===== src/rtl/z1010_ff_slice.sv =====
// z1010_ff_slice: config-chain driven fabric flop slice (dff..dffer); FF_SLICE_INIT_EN adds a per-slot init bit
module z1010_ff_slice #(
   parameter int N  = 4,
   parameter int MW = 4
) (
   input  logic         clk,
   input  logic         nreset,
   input  logic         cfg_en,
   input  logic         cfg_in,
   output logic         cfg_out,
   input  logic         cfg_commit,
   output logic         cfg_err,
   input  logic [N-1:0] d,
   input  logic [N-1:0] e,
   input  logic [N-1:0] r,
   output logic [N-1:0] q
);
`ifdef FF_SLICE_INIT_EN
   localparam int CW = MW + 1;
`else
   localparam int CW = MW;
`endif
   localparam int L = N * CW;
   localparam logic [MW-1:0] M_OFF   = MW'(0);
   localparam logic [MW-1:0] M_DFFE  = MW'(2);
   localparam logic [MW-1:0] M_DFFR  = MW'(3);
   localparam logic [MW-1:0] M_DFFS  = MW'(4);
   localparam logic [MW-1:0] M_DFFH  = MW'(5);
   localparam logic [MW-1:0] M_DFFL  = MW'(6);
   localparam logic [MW-1:0] M_DFFEH = MW'(7);
   localparam logic [MW-1:0] M_DFFEL = MW'(8);
   localparam logic [MW-1:0] M_DFFER = MW'(9);
   logic [L-1:0] shadow, active;
   logic [N-1:0] q_reg, q_nxt, init, rsv_sh;
   logic pend, commit;
   assign commit  = cfg_commit && !cfg_en;
   assign cfg_out = shadow[L-1];
   for (genvar i = 0; i < N; i++) begin : g_slot
      logic [MW-1:0] m;
      logic a_lo, a_hi, s_hi, s_lo, en_m, off;
      assign m = active[i*CW +: MW];
`ifdef FF_SLICE_INIT_EN
      assign init[i] = active[i*CW+MW];
`else
      assign init[i] = 1'b0;
`endif
      assign rsv_sh[i] = shadow[i*CW +: MW] > M_DFFER;
      assign a_lo = (m == M_DFFR || m == M_DFFER) && !r[i];
      assign a_hi = m == M_DFFS && !r[i];
      assign s_hi = (m == M_DFFH || m == M_DFFEH) && !r[i];
      assign s_lo = (m == M_DFFL || m == M_DFFEL) && !r[i];
      assign en_m = m == M_DFFE || m == M_DFFEH || m == M_DFFEL || m == M_DFFER;
      assign off  = m == M_OFF || m > M_DFFER;
      // async forces bypass the register so they reach q with no clock
      assign q[i] = a_lo ? 1'b0 : a_hi ? 1'b1 : q_reg[i];
      assign q_nxt[i] = cfg_en ? q_reg[i] : a_lo ? 1'b0 : a_hi ? 1'b1 : pend ? init[i] :
                        s_hi ? 1'b1 : s_lo ? 1'b0 : off ? 1'b0 : (en_m && !e[i]) ? q_reg[i] : d[i];
   end
   always_ff @(posedge clk or negedge nreset)
      if (!nreset) begin
         shadow  <= '0;
         active  <= '0;
         q_reg   <= '0;
         pend    <= 1'b0;
         cfg_err <= 1'b0;
      end else begin
         if (cfg_en) shadow <= {shadow[L-2:0], cfg_in};
         if (commit) begin
            active  <= shadow;
            cfg_err <= |rsv_sh;
         end
         pend  <= commit;
         q_reg <= q_nxt;
      end
endmodule

===== config.mk =====
export PLATFORM = ihp-sg13g2
export DESIGN_NAME = z1010_ff_slice
export DESIGN_NICKNAME = d
export VERILOG_FILES = /design/src/rtl/z1010_ff_slice.sv
export SDC_FILE = /design/constraint.sdc
export NUM_CORES = 1
export LEC_CHECK = 0
export BUFFER_PORTS_ARGS = -buffer_cell sg13g2_buf_2
export CAP_MARGIN = 30
export CORE_ASPECT_RATIO = 0.8
export CORE_MARGIN = 20
export CORE_UTILIZATION = 59
export CTS_CLUSTER_DIAMETER = 120
export CTS_CLUSTER_SIZE = 6
export DETAILED_ROUTE_END_ITERATION = 12
export GPL_TIMING_DRIVEN = 0
export PLACE_DENSITY = 0.92
export SYNTH_ARGS = -nofsm -noshare
export SYNTH_HDL_FRONTEND = slang
export SYNTH_SLANG_ARGS = --single-unit

===== constraint.sdc =====
create_clock -name clk -period 1.5 [get_ports clk]
set_clock_uncertainty 0.2 [all_clocks]
set_input_delay 0.075 -clock clk [delete_from_list [all_inputs] [get_ports clk]]
set_output_delay 0.075 -clock clk [all_outputs]
set_load 0.05 [all_outputs]

==> results of run 1 <==
## area by class of cell
class                   count  area, um^2  share of cell area
clock inverters             2       10.89            0.002450
flip-flops and latches     38        1862              0.4189
inverters                  12       65.32             0.01470
multi-input cells         155        1747              0.3932
repair buffers             47       451.8              0.1017
plain buffers              12       176.0             0.03961
clock buffers               9       130.6             0.02940
## timing repair
item / in CTS / in global routing
endpoints found under the setup margin: 0 / 1
gates resized for setup: 0 / 2
hold buffers: 7 / 0
endpoints found under the hold margin: 7 / 0
setup buffers: 0 / 0
## through the flow
stage               TNS [ps]  hold WS, ps    util  total power [mW]
global route          -9.000        8.593  0.7276             3.987
floorplan                  0       -27.99       -             3.004
global placement           0        65.34  0.6631             3.241
finish                     0       -5.695  0.7276             3.796
CTS                        0        3.180  0.7264             3.789
detailed placement         0        75.38  0.6845             3.335
## worst reg2reg max path, stage delays in order (launching register included)
cell and delay (ps):
dfrbpq_1 190, buf_8 80, buf_1 140, nor2_1 140
a22oi_1 90, or2_1 110, a221oi_1 160, mux2_1 130
## power by group
group	switching [mW]	internal, mW	total (mW)
logic	0.626	0.632	1.26
registers	0.228	1.87	2.09
clock network	0.220	0.223	0.443
## cell usage after synthesis
library cell,count
a21oi_1,13
nor3_1,5
buf_8,4
xnor2_1,1
a22oi_1,5
nand2b_2,1
a21o_1,4
nor2b_1,10
nor4_2,2
mux2_1,27
nor2_2,1
mux2_2,2
and3_1,2
nand2b_1,7
or4_1,1
and2_1,1
nand3_1,4
buf_4,2
nand2_1,12
nand3b_1,1
nor4_1,2
buf_2,5
nand4_1,2
a221oi_1,3
buf_1,1
xor2_1,1
nor2_1,10
or3_1,1
inv_1,12
or2_1,4
o21ai_1,32
dfrbpq_1,38
nor2b_2,1
## worst max path at each step
stage                                       from                    to  slack [ps]  cells past startpoint
after floorplan            active[2]$_DFFE_PN0P_                  q[0]         400                      3
after global placement    active[11]$_DFFE_PN0P_  q_reg[2]$_DFFE_PN0P_         330                      5
after detailed placement   active[4]$_DFFE_PN0P_  q_reg[1]$_DFFE_PN0P_         170                      7
after CTS                 active[14]$_DFFE_PN0P_                  q[3]          40                      7
after global routing      active[14]$_DFFE_PN0P_                  q[3]          -9                      7
final                     active[14]$_DFFE_PN0P_                  q[3]         100                      7
## cell families (layout without fill, tap and decap cells)
logic type,after synthesis,count (layout),synth area share
compound gates,57,57,0.1446
xor+xnor,2,2,0.007540
buf+inv,24,82,0.06268
flops,38,38,0.4835
mux,29,29,0.1376
simple gates,67,67,0.1640
## routing by layer
metal	wire, um	global-route usage	up-vias	part of all wire
Metal3	2929	0.1021	29	0.46
Metal5	0	0	-	0
Metal4	146	0	0	0.023
Metal2	3264	0.1589	767	0.51
Metal1	-	-	912	-
==> qor.csv, run 1 <==
metric;value;unit
CTS clk-pin slew, worst paths;40;ps
CP Cell Sequence;buf_4 > buf_2 > inv_1 > nor4_1 > o21ai_1 > o21ai_1 > buf_4;
vias;1708;
DR pass1 iterations;4;
GRT Total Usage;0.06316;
final non-filler cell total;275;
placed cell area;4180;um^2
Placeable Area;6107;um^2
Syn Nets;234;
Worst R2R End;q_reg[3]$_DFFE_PN0P_;
yosys warns;1;
initial antenna violation count;0;
initial core utilization;0.6304;
WL final;6339;um
GP Congestion;0.4958;
H-tree depth;3;
Synth area leaders;dfrbpq_1 (48%), mux2_1 (13%), o21ai_1 (7.5%);
DIE WIDTH;130.3;um
first-pass GRT wire length;10550;um
Worst R2R Setup Slack;140;ps
cells after synthesis;217;
R2R Path Start;active[15]$_DFFE_PN0P_;
number of well taps;0;
Setup WS post-layout;99.29;ps
Worst Setup Path Type;flop to output pin;
Synth area leader;dfrbpq_1;
Core Rows;18;
slew margin rel.;0.9110;
Worst path top cell family by delay;buffers and inverters;
Vias/cell;6.211;
Leak;132.0;nW
final hold violations;2;
clock sinks;38;
max-fanout violation count;0;
initial DRC count;59;
Yosys reg bits;38;
CP required;1220;ps
Power Dens Cells;854.2;nW/um^2
share of layout cells above drive strength 1;0.1818;
CTS root buffer;buf_4;
P&R area growth vs syn;15.41;%
peak supply drop;0.006648;V
diode count;0;
Worst-Skew Late Latency;220;ps
worst min path class;primary input to async pin;
fin nets;292;
Antenna Violating Nets Remaining;0;
worst hold slack;-5.695;ps
number of buffers and inverters on the critical path;4;
pin count of the biggest net entering global routing;9;
largest fanout on the critical path;8;
Finish-stage setup viols;0;
CTS tree;built;
Yosys top cell area share;0.4835;
number of I/O pins;23;
estimated wirelength of the detail-placed design;4834;um
CTS Buf Count;9;
drt drc;0;
number of fill cells;292;
sequential share of the synthesized area;0.4835;
Post-Place Worst Slack;166.1;ps
Final period util;0.9338;
placed insts;257;
WL/cell;23.05;um
Crit-path slowest cell;dfrbpq_1;
failing checks;negative hold slack;
most common library cell in the layout ignoring fill and taps;dfrbpq_1;
most frequent cells in the layout;dfrbpq_1 (38), o21ai_1 (32), buf_2 (27), mux2_1 (27), buf_1 (18);
Critical Path Max Stage Delay;180;ps
Peak Freq;713.9;MHz
CP endpoint kind;output pin;
Slew Limit Fails;0;
Least-Margin Pin Slew;223.2;ps
die height;112.3;um
Setup crit start kind;flop;
number of global-route vias before repair;1780;
Max Cap Violations;0;
clk buf depth;2;
Netlist cell types;33;
post-route cell area;4443;um^2
Worst EP arrival;1130;ps
status;finished, violations left;
synthesized area;3850;um^2
number of port buffers;22;
Min Clock Period, post-route;1401;ps
r2r worst-path depth;7;
final global-route overflow total;0;
Mapped Avg Cell Area;17.74;um^2
DIE AREA;14630;um^2
Note: power is estimated with default switching activity, not from simulation.
==> run 2: changes to the inputs <==
--- a/config.mk
+++ b/config.mk
@@ -5,6 +5,7 @@
 export SDC_FILE = /design/constraint.sdc
 export NUM_CORES = 1
 export LEC_CHECK = 0
+export ABC_AREA = 1
 export BUFFER_PORTS_ARGS = -buffer_cell sg13g2_buf_2
 export CAP_MARGIN = 30
 export CORE_ASPECT_RATIO = 0.8
==> constraint.sdc (replaced) <==
create_clock -name clk -period 1.3 [get_ports clk]
set_clock_uncertainty 0.2 [all_clocks]
set_input_delay 0.065 -clock clk [delete_from_list [all_inputs] [get_ports clk]]
set_output_delay 0.065 -clock clk [all_outputs]
set_load 0.05 [all_outputs]
==> run 2 against run 1 <==
Against the previous run:
- the flow now finishes without violations
- power down 14%
- synthesized cell count up 35%
- area after synthesis up 0.99%
- critical path type unchanged
- first-iteration DRC count up 150%
- global-route usage up 0.91 points
- via count up 25%
- sequential share of layout area down 2.1 points
==> qor.csv, run 2 <==
metric;value;unit
status;finished clean;
DR top layer;Metal4;
count leader, synth;nand2_1;
Power Dens Cells;693.5;nW/um^2
drt drc;0;
Slew Limit Fails;0;
number of global-route vias before repair;2069;
die height;112.6;um
share of layout cells above drive strength 1;0.1917;
CTS tree;built;
DR WL Metal4;405;um
pin count of the biggest net entering global routing;9;
WL Metal2;4198;um
CTS Buf Count;9;
Least-Margin Pin Slew;233.5;ps
Worst R2R Setup Slack;40;ps
ys flop type;dfrbpq_1;
sequential share of the synthesized area;0.4788;
RSZ-0062 raised after global routing;true;
P&R area growth vs syn;21.14;%
Yosys top cell area share;0.4788;
Yosys reg bits;38;
clock sinks;38;
initial core utilization;0.6333;
placed cell area;4180;um^2
CTS clk-pin slew, worst paths;40;ps
fin nets;377;
Setup crit start kind;flop;
cells after synthesis;293;
initial antenna violation count;0;
Vias/cell;5.950;
synthesized area;3888;um^2
Net Sw Frac;0.2623;
post-route cell area;4710;um^2
CP endpoint kind;output pin;
DIE WIDTH;130.8;um
yosys warns;1;
Crit-path slowest cell;dfrbpq_1;
Min Clock Period, post-route;1289;ps
worst min path class;primary input to flop;
synth cell count leaders;nand2_1 (78), inv_1 (40), o21ai_1 (40), dfrbpq_1 (38), nor2_1 (26);
WL final;7904;um
P_int;2.409;mW
slew margin rel.;0.9069;
initial DRC count;145;
Syn Nets;310;
Critical Path Max Stage Delay;220;ps
Max Cap Violations;0;
Netlist cell types;24;
DR pass1 iterations;4;
most frequent cells in the layout;nand2_1 (76), inv_1 (41), o21ai_1 (40), dfrbpq_1 (30);
H-tree depth;3;
max-fanout violation count;0;
register area;1876;um^2
number of fill cells;250;
WL/cell;21.96;um
CP required;1030;ps
vias;2142;
power share of the combinational group;0.238;
Worst-Skew Late Latency;220;ps
final global-route overflow total;0;
worst hold slack;23.11;ps
Worst EP arrival;1020;ps
Placeable Area;6140;um^2
most common library cell in the layout ignoring fill and taps;nand2_1;
Synth area leaders;dfrbpq_1 (48%), nand2_1 (15%), o21ai_1 (9.3%);
DIE AREA;14720;um^2
Leak;124.5;nW
GP Congestion;0.5181;
GRT Total Usage;0.07226;
peak supply drop;0.008190;V
number of well taps;0;
Finish-stage setup viols;0;
final hold violations;0;
Antenna Violating Nets Remaining;0;
first-pass GRT wire length;11930;um
Flop pwr share;0.602;
number of I/O pins;23;
diode count;0;
estimated wirelength of the detail-placed design;5509;um
Core Rows;18;
Metal3 WL;3299;um
largest fanout on the critical path;4;
number of port buffers;21;
clock share of power;0.160;
Worst Setup Path Type;flop to output pin;
Mapped Avg Cell Area;13.27;um^2
CP Cell Sequence;inv_4 > nor2_2 > and3_1 > nor2_1 > nor2_1 > buf_8;
Synth area leader;dfrbpq_1;
Final period util;0.9914;
Peak Freq;775.9;MHz
CP dominant cell by count;nor2_1;
area of the multi-input gates;1755;um^2
clk buf depth;2;
CTS root buffer;buf_4;
Sw Pwr;856.8;uW
## run 2: cell families (layout without fill, tap and decap cells)
logic type             after synthesis  count (layout)  synth area share
buffers and inverters               52             119           0.08306
muxes                                1               1          0.004666
DFF                                 38              38            0.4788
and+or+nand+nor                    146             146            0.3000
AOI/OAI and AO/OA                   56              56            0.1334
## run 2: worst paths after layout
path | from | to | depth (start not counted)
min in group asynchronous | nreset | q_reg[1]$_DFFE_PN0P_ | 2
setup reg to reg | active[9]$_DFFE_PN0P_ | q_reg[2]$_DFFE_PN0P_ | 10
max in group asynchronous | nreset | shadow[1]$_DFFE_PN0P_ | 3
setup / recovery | active[10]$_DFFE_PN0P_ | q[2] | 6
hold / removal | cfg_en | shadow[2]$_DFFE_PN0P_ | 4
hold reg to reg | shadow[0]$_DFFE_PN0P_ | shadow[1]$_DFFE_PN0P_ | 2
## run 2: final cells by class
| type | count | share of cell area |
|---|---|---|
| Buffer | 7 | 0.01233 |
| Clock buffer | 9 | 0.02774 |
| Clock inverter | 2 | 0.002311 |
| Inverter | 45 | 0.05740 |
| Multi-Input combinational cell | 203 | 0.3725 |
| Sequential cell | 38 | 0.3983 |
| Timing Repair Buffer | 56 | 0.1294 |
## run 2: worst max-delay path, delay by kind of cell (launching register included)
family                 cells  cell delay [ps]
buffers and inverters      2              170
DFF                        1              220
and+or+nand+nor            4              400
## run 2: stage by stage
step	setup slack, ps	power (mW)	util	std cells	setup TNS (ps)
2_1_floorplan	199.0	2.400	-	293	0
3_3_place_gp	140.2	2.553	0.6643	314	0
3_5_place_dp	-53.29	2.601	0.6809	328	-208.0
4_1_cts	8.063	3.151	0.7411	353	0
5_1_grt	-41.96	3.402	0.7671	360	-136.2
6_report	11.20	3.266	0.7671	360	0
## run 2: per-layer routing
layer   vias to the layer above  track usage
Metal5                        -            0
Metal4                        0     0.002316
Metal3                       71       0.1119
Metal2                      974       0.1860
Metal1                     1097            -
## run 2: power by group through the flow
| stage | Combinational [mW] | Clock [mW] | Sequential, mW |
|---|---|---|---|
| final | 0.776 | 0.524 | 1.97 |
| after global routing | 0.850 | 0.573 | 1.98 |
| after CTS | 0.670 | 0.528 | 1.95 |
| after detailed placement | 0.632 | 0 | 1.97 |
| after global placement | 0.597 | 0 | 1.96 |
| after floorplan | 0.436 | 0 | 1.96 |
## run 2: timing repair
action | 4_1_cts | 5_1_grt
resized for setup | 3 | 23
endpoints found under the hold margin | 10 | 0
hold buffers | 12 | 0
gates cloned | 0 | 0
setup endpoints to repair | 2 | 8
setup buffers | 2 | 7
pin swaps | 3 | 7
==> run 3: changes to the inputs <==
--- a/config.mk
+++ b/config.mk
@@ -5,7 +5,6 @@
 export SDC_FILE = /design/constraint.sdc
 export NUM_CORES = 1
 export LEC_CHECK = 0
-export ABC_AREA = 1
 export BUFFER_PORTS_ARGS = -buffer_cell sg13g2_buf_2
 export CAP_MARGIN = 30
 export CORE_ASPECT_RATIO = 0.8
==> run 3 against run 2 <==
Against the previous run:
- wire length decreased by 13%
- critical path depth increased by 1
- fmax increased by 0.91%
- clock power decreased by 3%
- via count decreased by 17%
- sequential cell count unchanged
- critical path type is now flop to flop
==> qor.csv, run 3 (synthesis gave the netlist of run 1 again) <==
metric;value;unit
DIE AREA;14630;um^2
Antenna Violating Nets Remaining;0;
largest fanout on the critical path;8;
share of layout cells above drive strength 1;0.2429;
WL Metal2;3606;um
Min Clock Period, post-route;1277;ps
Peak Freq;783.0;MHz
GRT Total Usage;0.06351;
WL/cell;24.46;um
CTS clk-pin slew, worst paths;40;ps
GP Congestion;0.4958;
Worst EP arrival;1180;ps
Worst Setup Path Type;flop to flop;
initial antenna violation count;0;
peak supply drop;0.009372;V
placed insts;257;
number of global-route vias before repair;1793;
final non-filler cell total;280;
final hold violations;0;
CTS tree;built;
P&R area growth vs syn;20.41;%
number of port buffers;22;
Max Cap Violations;0;
Finish-stage setup viols;0;
r2r worst-path depth;7;
initial core utilization;0.6304;
CP endpoint kind;flop;
CTS root buffer;buf_4;
most frequent cells in the layout;dfrbpq_1 (33), o21ai_1 (32), mux2_1 (27), buf_2 (26), buf_4 (16);
Leak;128.4;nW
number of I/O pins;23;
pin count of the biggest net entering global routing;9;
worst hold slack;15.14;ps
first-pass GRT wire length;10590;um
critical path startpoint;pend$_DFF_PN0_;
CP endpoint;q_reg[3]$_DFFE_PN0P_;
worst min path class;primary input to flop;
DR WL Metal4;190;um
die height;112.3;um
clock sinks;38;
CTS Buf Count;9;
Power Dens Cells;995.0;nW/um^2
Worst R2R Setup Slack;20;ps
Least-Margin Pin Slew;225.8;ps
WL final;6848;um
Worst R2R End;q_reg[3]$_DFFE_PN0P_;
diode count;0;
CP required;1210;ps
Core Rows;18;
max-fanout violation count;0;
initial DRC count;102;
Post-Place Worst Slack;-33.92;ps
Slew Limit Fails;0;
Worst-Skew Late Latency;220;ps
Placeable Area;6107;um^2
slew margin rel.;0.9099;
R2R Path Start;pend$_DFF_PN0_;
H-tree depth;3;
estimated wirelength of the detail-placed design;4834;um
final global-route overflow total;0;
Setup crit start kind;flop;
DR pass1 iterations;4;
RSZ-0062 raised after global routing;true;
most common library cell in the layout ignoring fill and taps;dfrbpq_1;
vias;1773;
fin nets;297;
number of well taps;0;
Setup WS post-layout;22.84;ps
DIE WIDTH;130.3;um
Final period util;0.9824;
clk buf depth;2;
drt drc;0;
Vias/cell;6.332;
Metal3 WL;3051;um
status;finished clean;
run 3: cell types whose count changed in the layout (fill, tap and decap cells not counted), moves of 5 or more:
cell / change
nand2_1: -64
inv_1: -28
mux2_1: +26
nor2_1: -17
nand3_1: -13
buf_1: -10
o21ai_1: -8
nand2_2: -7
buf_2: +5
buf_4: +5
nand2b_1: +5
run 3: per-layer routing:
layer,track usage,vias up,part of all wire
Metal5,0,-,0
Metal2,0.1609,815,0.53
Metal4,0,0,0.028
Metal1,-,924,-
Metal3,0.1019,34,0.45
run 3: metrics by stage:
step	area [um^2]	TNS, ps	util	total power, mW
2_1_floorplan	3850	0	-	3.467
3_3_place_gp	4050	0	0.6631	3.740
3_5_place_dp	4180	-55.47	0.6845	3.848
4_1_cts	4489	-14.33	0.7350	4.419
5_1_grt	4636	-117.8	0.7591	4.835
6_report	4636	0	0.7591	4.613
run 3: worst min-delay path by stage:
stage                 from                     to  slack (ps)  depth (start not counted)
floorplan           nreset  active[0]$_DFFE_PN0P_         -40                          0
global placement    cfg_in  shadow[0]$_DFFE_PN0P_          60                          2
detailed placement  cfg_in  shadow[0]$_DFFE_PN0P_          70                          2
CTS                 cfg_en         pend$_DFF_PN0_           2                          4
global route        cfg_en  active[7]$_DFFE_PN0P_          20                          4
finish                r[0]   q_reg[0]$_DFFE_PN0P_          20                          5
run 3: what timing repair did:
action                                 4_1_cts  5_1_grt
setup buffers                                0        4
pin swaps                                    0        4
hold buffers                                 8        1
setup endpoints to repair                    5        8
endpoints found under the hold margin        9        1
resized for setup                           11       21
run 3: layout make-up:
type,count,area (um^2)
Fill cell,260,1471
Clock buffer,9,130.6
Inverter,12,67.13
Multi-Input combinational cell,155,1776
Clock inverter,2,10.89
Timing Repair Buffer,53,618.7
Sequential cell,38,1871
Buffer,11,161.5
run 3: where the power goes:
part	internal, mW	switching (mW)
Combinational	0.887	0.784
Clock	0.258	0.252
Sequential	2.17	0.266
Total	3.31	1.30
run 3: critical path, stage by stage (launching register included):
cell	delay, ps
dfrbpq_1	170
buf_2	80
buf_2	130
nand2b_1	110
a22oi_1	120
a21oi_1	110
a221oi_1	120
mux2_1	130
